<file path="src/rtl/cbus_axi_bridge_pkg.sv">
// Shared widths and cbus request/response payloads for the cbus-to-AXI bridge.

package cbus_axi_bridge_pkg;

    localparam int unsigned ADDR_W    = 32;
    localparam int unsigned DATA_W    = 32;
    localparam int unsigned STRB_W    = 4;
    localparam int unsigned LEN_W     = 4;
    localparam int unsigned SIZE_W    = 3;
    localparam int unsigned AXI_LEN_W = 8;
    localparam int unsigned RESP_W    = 2;
    localparam int unsigned BURST_W   = 2;

    typedef struct packed {
        logic              valid;
        logic              is_write;
        logic [SIZE_W-1:0] size;
        logic [ADDR_W-1:0] addr;
        logic [STRB_W-1:0] strobe;
        logic [DATA_W-1:0] data;
        logic [LEN_W-1:0]  len;
    } cbus_req_t;

    typedef struct packed {
        logic              ready;
        logic              last;
        logic [DATA_W-1:0] data;
    } cbus_resp_t;

endpackage

</file>
<file path="src/rtl/cbus_axi_bridge.sv">
// Serialises one granted cbus burst at a time onto AXI4 AR/R or AW/W/B and
// returns per-beat ready/last to the arbiter.

module cbus_axi_bridge
    import cbus_axi_bridge_pkg::*;
#(
    parameter int unsigned AXI_ID   = 0,
    parameter int unsigned ID_WIDTH = 4
) (
    input  logic                 clk,
    input  logic                 resetn,
    input  cbus_req_t            creq,
    output cbus_resp_t           cresp,
    output logic [ID_WIDTH-1:0]  arid,
    output logic [ADDR_W-1:0]    araddr,
    output logic [AXI_LEN_W-1:0] arlen,
    output logic [SIZE_W-1:0]    arsize,
    output logic [BURST_W-1:0]   arburst,
    output logic                 arvalid,
    input  logic                 arready,
    input  logic [ID_WIDTH-1:0]  rid,
    input  logic [DATA_W-1:0]    rdata,
    input  logic [RESP_W-1:0]    rresp,
    input  logic                 rlast,
    input  logic                 rvalid,
    output logic                 rready,
    output logic [ID_WIDTH-1:0]  awid,
    output logic [ADDR_W-1:0]    awaddr,
    output logic [AXI_LEN_W-1:0] awlen,
    output logic [SIZE_W-1:0]    awsize,
    output logic [BURST_W-1:0]   awburst,
    output logic                 awvalid,
    input  logic                 awready,
    output logic [DATA_W-1:0]    wdata,
    output logic [STRB_W-1:0]    wstrb,
    output logic                 wlast,
    output logic                 wvalid,
    input  logic                 wready,
    input  logic [ID_WIDTH-1:0]  bid,
    input  logic [RESP_W-1:0]    bresp,
    input  logic                 bvalid,
    output logic                 bready
);

    localparam logic [BURST_W-1:0] BURST_INCR = 2'b01;

    typedef enum logic [2:0] {IDLE, AR, R, AW, W, B} state_e;

    state_e              state_q, state_d;
    logic [LEN_W-1:0]    cnt_q, cnt_d;
    logic [ADDR_W-1:0]   addr_q, addr_d;
    logic [SIZE_W-1:0]   size_q, size_d;
    logic [LEN_W-1:0]    len_q, len_d;

    // Response IDs and error codes are deliberately dropped.
    logic unused_axi;
    assign unused_axi = ^{rid, rresp, bid, bresp};

    assign arid    = ID_WIDTH'(AXI_ID);
    assign awid    = ID_WIDTH'(AXI_ID);
    assign araddr  = addr_q;
    assign awaddr  = addr_q;
    assign arlen   = {4'b0000, len_q};
    assign awlen   = {4'b0000, len_q};
    assign arsize  = size_q;
    assign awsize  = size_q;
    assign arburst = BURST_INCR;
    assign awburst = BURST_INCR;

    always_ff @(posedge clk or negedge resetn) begin
        if (!resetn) begin
            state_q <= IDLE;
            cnt_q   <= '0;
            addr_q  <= '0;
            size_q  <= '0;
            len_q   <= '0;
        end else begin
            state_q <= state_d;
            cnt_q   <= cnt_d;
            addr_q  <= addr_d;
            size_q  <= size_d;
            len_q   <= len_d;
        end
    end

    // Next-state and handshake decode; every output depends only on state and AXI/creq inputs.
    always_comb begin
        state_d = state_q;
        cnt_d   = cnt_q;
        addr_d  = addr_q;
        size_d  = size_q;
        len_d   = len_q;
        arvalid = 1'b0;
        rready  = 1'b0;
        awvalid = 1'b0;
        wvalid  = 1'b0;
        wdata   = '0;
        wstrb   = '0;
        wlast   = 1'b0;
        bready  = 1'b0;
        cresp   = '0;

        case (state_q)
            IDLE: begin
                cnt_d = '0;
                if (creq.valid) begin
                    addr_d  = creq.addr;
                    size_d  = creq.size;
                    len_d   = creq.len;
                    state_d = creq.is_write ? AW : AR;
                end
            end
            AR: begin
                arvalid = 1'b1;
                if (arready) state_d = R;
            end
            R: begin
                rready      = 1'b1;
                cresp.ready = rvalid;
                cresp.data  = rdata;
                cresp.last  = rvalid & rlast;
                if (rvalid && rlast) state_d = IDLE;
            end
            AW: begin
                awvalid = 1'b1;
                if (awready) state_d = W;
            end
            W: begin
                wvalid      = 1'b1;
                wdata       = creq.data;
                wstrb       = creq.strobe;
                wlast       = (cnt_q == len_q);
                cresp.ready = wready;
                // Holding on the final beat keeps the counter from wrapping at len=15.
                if (wready) begin
                    if (wlast) state_d = B;
                    else       cnt_d   = cnt_q + LEN_W'(1);
                end
            end
            B: begin
                bready = 1'b1;
                if (bvalid) begin
                    cresp.last = 1'b1;
                    state_d    = IDLE;
                end
            end
            default: state_d = IDLE;
        endcase
    end

endmodule

</file>
<file path="config.mk">
export PLATFORM = asap7
export DESIGN_NAME = cbus_axi_bridge
export DESIGN_NICKNAME = d
export VERILOG_FILES = /design/src/rtl/cbus_axi_bridge_pkg.sv /design/src/rtl/cbus_axi_bridge.sv
export SDC_FILE = /design/constraint.sdc
export NUM_CORES = 1
export LEC_CHECK = 0
export BUFFER_PORTS_ARGS = -buffer_cell BUFx2_ASAP7_75t_R
export CAP_MARGIN = 40
export CORE_MARGIN = 0.5
export CORE_UTILIZATION = 40
export CORNER = BC
export CTS_BUF_LIST = BUFx16f_ASAP7_75t_R
export DETAILED_ROUTE_END_ITERATION = 10
export PLACE_DENSITY = 0.88
export SETUP_SLACK_MARGIN = 30.0
export SYNTH_ARGS = -nofsm -noshare
export SYNTH_HDL_FRONTEND = slang
export SYNTH_SLANG_ARGS = --single-unit
</file>
<file path="constraint.sdc">
# times in ps, capacitances in fF
create_clock -name clk -period 270 [get_ports clk]
set_clock_uncertainty 5 [all_clocks]
set_input_delay 54 -clock clk [delete_from_list [all_inputs] [get_ports clk]]
set_output_delay 54 -clock clk [all_outputs]
set_load 3 [all_outputs]
</file>
==> results of run 1 <==
==> state kept, by name, summed over array words and instances (netlist names) <==
name     count
state_q      3
arsize       3
araddr      32
cnt_q        4
len_q        4
==> worst max-delay path: cells and delay by family (launching register included) <==
| kind | cells | cell delay [ps] |
|---|---|---|
| buf+inv | 2 | 36 |
| flops | 1 | 55 |
| simple gates | 3 | 53 |
==> cell type report <==
| type | count | share of cell area (%) |
|---|---|---|
| Timing Repair Buffer | 295 | 33.2 |
| Inverter | 49 | 3.25 |
| Clock buffer | 5 | 2.38 |
| Sequential cell | 46 | 25.9 |
| Tap cell | 76 | 3.29 |
| Tie cell | 66 | 4.29 |
| Clock inverter | 3 | 0.238 |
| Multi-Input combinational cell | 198 | 27.5 |
==> power groups by stage <==
stage / sequential, mW / combinational (mW) / clock (mW)
finish: 0.519 / 1.39 / 0.270
global route: 0.526 / 1.44 / 0.280
CTS: 0.519 / 1.32 / 0.273
detailed placement: 0.526 / 1.29 / 0
global placement: 0.524 / 1.28 / 0
floorplan: 0.512 / 1.04 / 0
==> per-stage QoR <==
step | total power [mW] | instance area [sq um] | util [%] | setup slack, ps | std cells
finish | 2.18 | 67.3 | 62.6 | 31.5 | 738
global route | 2.24 | 67.3 | 62.6 | 24.9 | 738
CTS | 2.12 | 65.8 | 61.2 | 30.3 | 725
detailed placement | 1.82 | 63.3 | 58.9 | 37.4 | 711
global placement | 1.80 | 63.3 | 58.9 | 40.8 | 711
floorplan | 1.55 | 47.3 | - | 44.0 | 438
==> logic make-up after synthesis <==
kind of cell / Yosys count / synth area share [%]
flip-flops: 46 / 39.2
AO/OA/AOI/OAI: 56 / 12.1
other: 2 / 0.197
buffers and inverters: 129 / 19.6
XOR/XNOR: 4 / 1.48
AND/OR/NAND/NOR: 137 / 27.5
==> metal layers <==
| layer | up-vias | share of wire (%) | track usage (%) |
|---|---|---|---|
| M1 | 1616 | - | - |
| M2 | 2019 | 33 | 22.8 |
| M3 | 424 | 42 | 17.3 |
| M4 | 169 | 15 | 4.61 |
| M5 | 2 | 9.5 | 5.38 |
| M6 | 4 | 0.17 | 0.244 |
| M7 | - | 0 | 0 |
==> path summary, 6_finish.rpt <==
kind / from / endpoint / slack, ps / depth (start not counted)
hold reg to reg: cnt_q[1]$_DFFE_PN0P_ / cnt_q[1]$_DFFE_PN0P_ / 41 / 1
hold / removal: creq[53] / araddr[13]$_DFFE_PN0P_ / 30 / 2
setup / recovery: state_q[0]$_DFFE_PN0P_ / wdata[11] / 31 / 5
setup reg to reg: state_q[2]$_DFFE_PN0P_ / araddr[23]$_DFFE_PN0P_ / 44 / 7
min in group asynchronous: resetn / araddr[9]$_DFFE_PN0P_ / 43 / 1
max in group asynchronous: resetn / state_q[0]$_DFFE_PN0P_ / 182 / 1
==> cells in the final DEF (no fill, tap or decap), types with 5 or more instances in the layout <==
| master | netlist | final |
|---|---|---|
| BUFx16f | 0 | 5 |
| NAND2x1 | 7 | 6 |
| TIEHIx1 | 1 | 48 |
| TIELOx1 | 1 | 18 |
| BUFx3 | 4 | 19 |
| NOR2x1 | 44 | 44 |
| BUFx2 | 68 | 269 |
| DFFASRHQNx1 | 46 | 46 |
| AO21x1 | 44 | 44 |
| INVx1 | 49 | 48 |
| AND3x1 | 37 | 36 |
| BUFx6f | 6 | 5 |
| AND2x2 | 39 | 39 |
==> timing repair <==
item                       CTS  global route
cloned                       0             2
setup endpoints to repair   73            62
setup buffers                6            11
gates resized for setup      5            11
pin swaps                    2             4
==> impl_metrics.env, run 1 <==
export IMPL_synth_top_cells_by_area="DFFASRHQNx1, BUFx2, AO21x1"
export IMPL_fraction_of_synthesis_flops_using_an_asynchronous_set_or_reset_pin_pct=100
export IMPL_num_antenna_cells=0
export IMPL_clkLatencyLatePin_ps=32
export IMPL_placementRows=38
export IMPL_synth_cell_area_sq_um=44.5
export IMPL_route_layer_m2_wl_um=393
export IMPL_place_detailed_hpwl_um=960
export IMPL_detail_route_first_pass_iterations=2
export IMPL_critical_path_max_stage_delay_ps=55
export IMPL_final_layout_size_suffix_gt1_share_pct=54.4
export IMPL_dieWidth_um=11.5
export IMPL_clockBufferDepth=2
export IMPL_cts_buffers=5
export IMPL_worst_ir_drop_vdd_uv=12300
export IMPL_finalHoldViolCount=0
export IMPL_m4WireLength_um=177
export IMPL_sequentialPowerShare_pct=23.8
export IMPL_drt_iter0_markers=63
export IMPL_critical_path_required_ps=211
export IMPL_crit_path_capture_type="output port"
export IMPL_status="complete, no violations"
export IMPL_detail_route_antenna_nets=0
export IMPL_fin_worst_hold_slack_ps=29.9
export IMPL_ff_latch_area_sq_um=17.4
export IMPL_report_final_slew_viol_count=0
export IMPL_io_pin_count=303
export IMPL_globalRoute_totalOverflow=0
export IMPL_max_freq_ghz=4.19
export IMPL_critical_path_fanout_max=10
export IMPL_start_util_pct=41.4
export IMPL_period_needed_ps=239
export IMPL_worst_slew_pin_slew_ps=152
export IMPL_synth_yosys_seq_area_share_pct=39.2
export IMPL_crit_type="register to output port"
export IMPL_synth_yosys_warnings=1
export IMPL_syn_avg_cell_area_sq_um=0.119
export IMPL_clk_transition_reported_paths_ps=9
export IMPL_holdCritPathClass="input pin to register"
export IMPL_setup_violations_final=0
export IMPL_place_gp_congestion=0.690
export IMPL_share_clk_of_total_power_pct=12.4
export IMPL_drcViolationCount=0
export IMPL_power_switching_uw=946
export IMPL_power_density_mw_per_mm2=32300
export IMPL_cp_arrival_ps=180
export IMPL_clock_root_buffer="BUFx16f"
export IMPL_multi_input_area_sq_um=18.5
export IMPL_grt_setup_unrepaired="true"
export IMPL_design_core_area_sq_um=107
export IMPL_ys_flop_type="DFFASRHQNx1"
export IMPL_p_int_mw=1.23
export IMPL_cp_cell_sequence="NAND2x2, NOR2x2, BUFx6f, AND2x2, BUFx2"
export IMPL_slew_headroom_pct=52.5
export IMPL_grt_total_usage_pct=10.1
export IMPL_yosysMostFrequentCell="BUFx2"
export IMPL_drv_max_cap_violation_count=0
export IMPL_synthDominantCellAreaShare_pct=39.2
export IMPL_grt_pass1_wl_mm=1.80
export IMPL_p_sw_share_pct=43.5
export IMPL_synth_ff_latch_count=46
export IMPL_cell_taking_the_most_area_after_synthesis="DFFASRHQNx1"
export IMPL_route_vias_total=4234
export IMPL_fill_cells=529
export IMPL_crit_path_top_delay_cell="DFFASRHQNx1"
export IMPL_grt_pass1_vias=4117
export IMPL_combinationalPowerShare_pct=63.8
export IMPL_clock_tree_from_tritoncts="done"
export IMPL_drt_vias_per_instance=5.74
export IMPL_final_min_period_over_clock_period_pct=88.3
export IMPL_die_span_y_um=11.5
export IMPL_floorplan_die_area_sq_um=133
export IMPL_synthDistinctLibCells=29
export IMPL_startpoint_type="register"
export IMPL_synthToLayoutAreaGrowth_pct=51.4
export IMPL_ys_top_cells_by_count="BUFx2, INVx1, DFFASRHQNx1, AO21x1, NOR2x1"
export IMPL_timing_setup_tns_ps=0
export IMPL_numPortBuffers=270
export IMPL_cts_hold_repair_buffers=0
export IMPL_cts_htree_levels=2
export IMPL_route_detailed_wl_per_inst_um=1.59
export IMPL_synth_cells=374
export IMPL_nets=790
export IMPL_grt_start_max_net_pins=47
export IMPL_wl_mm=1.18
export IMPL_routed_wl_m3_um=488
export IMPL_cts_sinks=46
export IMPL_p_leak_nw=36.9
No activity file was read; power rests on OpenSTA's default activity.
==> run 2, diff against run 1 <==
Settings changed: BUFFER_PORTS_ARGS -buffer_cell BUFx2_ASAP7_75t_R to default, DONT_BUFFER_PORTS from default to 1, PLACE_DENSITY 0.88 to 0.63.
Clock period 270 ps to 295 ps, I/O delays scaled along.
==> impl_metrics.env, run 2 (synthesis gave the netlist of run 1 again) <==
export IMPL_grt_pass1_vias=2928
export IMPL_num_antenna_cells=0
export IMPL_leading_cell_type_in_the_layout_fill_and_taps_excluded="INVx1"
export IMPL_fill_cells=547
export IMPL_timing_rr_start="state_q[2]$_DFFE_PN0P_"
export IMPL_cts_buffers=5
export IMPL_dpl_cell_count=442
export IMPL_period_needed_ps=258
export IMPL_critical_path_fanout_max=22
export IMPL_dieWidth_um=11.5
export IMPL_drt_iter0_markers=71
export IMPL_worst_ir_drop_vdd_uv=11600
export IMPL_rr_endpoint="len_q[3]$_DFFE_PN0P_"
export IMPL_detail_route_antenna_nets=0
export IMPL_clock_tree_from_tritoncts="done"
export IMPL_layout_cells_most_common_list="INVx1, TIEHIx1, DFFASRHQNx1"
export IMPL_p_leak_nw=22.0
export IMPL_die_span_y_um=11.5
export IMPL_place_gp_congestion=0.573
export IMPL_drcViolationCount=0
export IMPL_finish_utilization_pct=42.9
export IMPL_grt_start_max_net_pins=47
export IMPL_crit_path_capture_type="output port"
export IMPL_startpoint_type="register"
export IMPL_sequentialPowerShare_pct=29.5
export IMPL_worst_r2r_setup_slack_ps=79
export IMPL_cts_sinks=46
export IMPL_slew_headroom_pct=75.9
export IMPL_placementRows=38
export IMPL_p_sw_share_pct=48.0
export IMPL_largest_register_ffs=32
export IMPL_synthToLayoutAreaGrowth_pct=3.71
export IMPL_clkLatencyLatePin_ps=31
export IMPL_route_vias_total=2980
export IMPL_crit_type="register to output port"
export IMPL_final_min_period_over_clock_period_pct=87.5
export IMPL_grt_setup_unrepaired="true"
export IMPL_power_density_mw_per_mm2=34700
export IMPL_holdCritPathClass="input pin to async pin"
export IMPL_detail_route_first_pass_iterations=2
export IMPL_clock_root_buffer="BUFx16f"
export IMPL_cts_htree_levels=2
export IMPL_report_final_slew_viol_count=0
export IMPL_critical_path_required_ps=231
export IMPL_status="complete, no violations"
export IMPL_power_switching_uw=769
export IMPL_finalHoldViolCount=0
export IMPL_cp_arrival_ps=194
export IMPL_max_freq_ghz=3.87
export IMPL_final_layout_size_suffix_gt1_share_pct=19.4
export IMPL_grt_pass1_wl_mm=1.38
export IMPL_route_detailed_wl_per_inst_um=1.97
export IMPL_clk_transition_reported_paths_ps=9
export IMPL_place_detailed_hpwl_um=715
export IMPL_design_core_area_sq_um=107
export IMPL_timing_setup_tns_ps=0
export IMPL_globalRoute_totalOverflow=0
export IMPL_drt_vias_per_instance=6.58
export IMPL_floorplan_die_area_sq_um=133
export IMPL_grt_total_usage_pct=7.79
export IMPL_share_clk_of_total_power_pct=16.0
export IMPL_clockBufferDepth=2
export IMPL_drv_max_cap_violation_count=0
export IMPL_io_pin_count=303
export IMPL_nets=505
export IMPL_p_int_uw=831
export IMPL_combinationalPowerShare_pct=54.5
export IMPL_start_util_pct=41.4
export IMPL_setup_violations_final=0
export IMPL_numPortBuffers=0
export IMPL_wl_um=892
export IMPL_post_layout_total_power_mw=1.60
export IMPL_r2r_cells=6
export IMPL_finish_cell_count_without_fillers=453
export IMPL_worst_slew_pin_slew_ps=77.2
run 2: per-layer routing:
layer	up-vias	wire length [um]	share of wire, %	GRT usage, %
M7	-	0	0	0
M6	0	0	0	0
M5	0	86	9.6	4.27
M4	172	149	17	5.36
M3	346	352	39	13.0
M2	1418	303	34	16.4
M1	1044	-	-	-
run 2: power by group through the flow:
stage | clock network (mW) | logic, mW | registers, mW
floorplan | 0 | 0.953 | 0.469
global placement | 0 | 0.849 | 0.480
detailed placement | 0 | 0.855 | 0.482
CTS | 0.260 | 0.872 | 0.473
global route | 0.266 | 0.909 | 0.480
finish | 0.256 | 0.872 | 0.471
run 2: critical path, cell delays in order (launching register included):
cell,delay (ps)
DFFASRHQNx1,54
NAND2x1,33
NOR2x2,36
INVx1,19
NOR2x1,19
run 2: timing repair:
| action | 4_1_cts | 5_1_grt |
|---|---|---|
| setup buffers | 2 | 0 |
| endpoints found under the hold margin | 0 | 0 |
| pin swaps | 1 | 0 |
| resized for setup | 0 | 2 |
| hold buffers | 0 | 0 |
| endpoints found under the setup margin | 40 | 18 |
| gates cloned | 1 | 0 |
run 2: worst max path at each step:
stage               slack [ps]              startpoint        end
floorplan                   64  state_q[1]$_DFFE_PN0P_  wdata[12]
global placement            53  state_q[2]$_DFFE_PN0P_      wlast
detailed placement          51  state_q[2]$_DFFE_PN0P_      wlast
CTS                         24  state_q[0]$_DFFE_PN0P_   wdata[7]
global route                27  state_q[0]$_DFFE_PN0P_      wlast
finish                      37  state_q[0]$_DFFE_PN0P_      wlast
run 2: stage by stage:
| stage | area [sq um] | setup WS [ps] | hold slack (ps) |
|---|---|---|---|
| 6_report | 46.1 | 36.9 | 4.01 |
| 5_1_grt | 46.1 | 27.2 | 2.68 |
| 4_1_cts | 46.0 | 24.0 | 3.74 |
| 3_5_place_dp | 43.8 | 50.9 | 37.6 |
| 3_3_place_gp | 43.8 | 52.7 | 37.8 |
| 2_1_floorplan | 47.3 | 64.0 | 37.1 |
run 2: cell type report:
cell class	instances	area, sq um	area share (%)
clock buffer	5	1.60	3.48
clock inverter	3	0.233	0.506
inverter	49	2.14	4.65
multi-input combinational	198	18.4	39.9
sequential	46	17.4	37.8
tap	76	2.22	4.81
tie	66	2.89	6.26
timing repair buffer	10	1.20	2.59
==> run 3, diff against run 2 <==
Clock period 295 ps to 269 ps, I/O delays scaled along.
==> impl_metrics.env, run 3 (synthesis gave the netlist of run 1 again) <==
export IMPL_worst_ir_drop_vdd_uv=11700
export IMPL_clock_tree_from_tritoncts="done"
export IMPL_cp_arrival_ps=178
export IMPL_globalRoute_totalOverflow=0
export IMPL_cts_buffers=5
export IMPL_share_clk_of_total_power_pct=15.9
export IMPL_grt_start_max_net_pins=53
export IMPL_floorplan_die_area_sq_um=133
export IMPL_startpoint_type="register"
export IMPL_multi_input_area_sq_um=18.5
export IMPL_timing_setup_tns_ps=0
export IMPL_placementRows=38
export IMPL_die_span_y_um=11.5
export IMPL_period_needed_ps=237
export IMPL_combinationalPowerShare_pct=55.3
export IMPL_crit_type="register to output port"
export IMPL_finalHoldViolCount=0
export IMPL_nets=511
export IMPL_critical_path_max_stage_delay_ps=51
export IMPL_grt_pass1_vias=2944
export IMPL_clk_transition_reported_paths_ps=12
export IMPL_start_util_pct=41.4
export IMPL_route_vias_total=3009
export IMPL_setup_violations_final=0
export IMPL_cp_cell_sequence="BUFx6f, INVx1, BUFx6f, AND3x2"
export IMPL_dpl_cell_count=441
export IMPL_power_switching_uw=854
export IMPL_crit_path_capture_type="output port"
export IMPL_cts_sinks=46
export IMPL_critPathBufInv=3
export IMPL_p_sw_share_pct=47.8
export IMPL_drcViolationCount=0
export IMPL_wl_um=913
export IMPL_dieWidth_um=11.5
export IMPL_largest_register_ffs=32
export IMPL_post_layout_total_power_mw=1.79
export IMPL_grt_setup_unrepaired="false"
export IMPL_max_freq_ghz=4.23
export IMPL_critical_path_required_ps=210
export IMPL_clockBufferDepth=2
export IMPL_sequentialPowerShare_pct=28.8
export IMPL_final_layout_size_suffix_gt1_share_pct=21.7
export IMPL_grt_pass1_wl_mm=1.39
export IMPL_fill_cells=579
export IMPL_crit_family="buffers and inverters"
export IMPL_clock_root_buffer="BUFx16f"
export IMPL_power_density_mw_per_mm2=38200
export IMPL_cts_htree_levels=2
export IMPL_slew_headroom_pct=65.1
export IMPL_drt_iter0_markers=82
export IMPL_place_gp_congestion=0.576
export IMPL_status="complete, no violations"
export IMPL_io_pin_count=303
export IMPL_postLayoutCellArea_sq_um=46.8
export IMPL_crit_top_cell="BUFx6f"
export IMPL_ff_latch_area_sq_um=17.4
export IMPL_drt_vias_per_instance=6.56
export IMPL_drv_max_cap_violation_count=0
export IMPL_worst_slew_pin_slew_ps=112
export IMPL_critical_path_fanout_max=32
export IMPL_detail_route_first_pass_iterations=4
export IMPL_synthToLayoutAreaGrowth_pct=5.22
export IMPL_detail_route_antenna_nets=0
export IMPL_holdCritPathClass="input pin to register"
export IMPL_p_int_uw=933
export IMPL_crit_path_top_delay_cell="DFFASRHQNx1"
export IMPL_layout_cells_most_common_list="INVx1, TIEHIx1, DFFASRHQNx1"
export IMPL_num_antenna_cells=0
export IMPL_design_core_area_sq_um=107
export IMPL_clkLatencyLatePin_ps=31
export IMPL_finish_cell_count_without_fillers=459
export IMPL_p_leak_nw=22.9
export IMPL_report_final_slew_viol_count=0
export IMPL_place_detailed_hpwl_um=714
export IMPL_placed_area_sq_um=43.7
export IMPL_route_detailed_wl_per_inst_um=1.99
export IMPL_final_min_period_over_clock_period_pct=88.0
export IMPL_numPortBuffers=0
export IMPL_grt_total_usage_pct=7.86
run 3: routing by layer:
layer | track usage, % | vias up | wire (um)
M7 | 0 | - | 0
M6 | 0 | 0 | 0
M5 | 4.39 | 0 | 90
M4 | 5.09 | 165 | 147
M3 | 13.0 | 351 | 362
M2 | 16.9 | 1437 | 313
M1 | - | 1056 | -
run 3: worst paths after layout:
kind                                                to                    from  slack [ps]  depth (start not counted)
worst min-delay path            araddr[28]$_DFFE_PN0P_                creq[68]          16                          1
min in group asynchronous         cnt_q[2]$_DFFE_PN0P_                  resetn          20                          1
worst max register to register  araddr[23]$_DFFE_PN0P_  state_q[2]$_DFFE_PN0P_          69                          6
worst max-delay path                         cresp[19]  state_q[1]$_DFFE_PN0P_          32                          4
max in group asynchronous       araddr[23]$_DFFE_PN0P_                  resetn         200                          1
worst min register to register    cnt_q[1]$_DFFE_PN0P_    cnt_q[1]$_DFFE_PN0P_          40                          1
run 3: power by group through the flow:
stage	Combinational, mW	Clock [mW]	Sequential (mW)
6_report	0.987	0.285	0.515
5_1_grt	1.03	0.294	0.524
4_1_cts	0.965	0.288	0.520
3_5_place_dp	0.929	0	0.528
3_3_place_gp	0.923	0	0.526
2_1_floorplan	1.04	0	0.514
run 3: cell type report:
class                           count  share of cell area, %
Clock buffer                        5                   3.43
Clock inverter                      3                  0.530
Inverter                           49                   4.61
Multi-Input combinational cell    198                   39.6
Sequential cell                    46                   37.3
Tap cell                           76                   4.74
Tie cell                           66                   6.17
Timing Repair Buffer               16                   3.68
run 3: metrics by stage:
step	hold slack, ps	util [%]	setup slack [ps]
after detailed placement	32.4	40.6	37.6
after floorplan	31.9	-	43.2
final	16.2	43.5	32.3
after global placement	32.6	40.6	38.7
after CTS	16.8	43.1	30.3
after global routing	15.3	43.5	30.7
run 3: what timing repair did:
action	CTS	global route
gates cloned	0	1
resized for setup	5	4
setup buffers	6	1
endpoints found under the hold margin	36	0
hold buffers	2	0
pin swaps	2	1
endpoints found under the setup margin	66	34
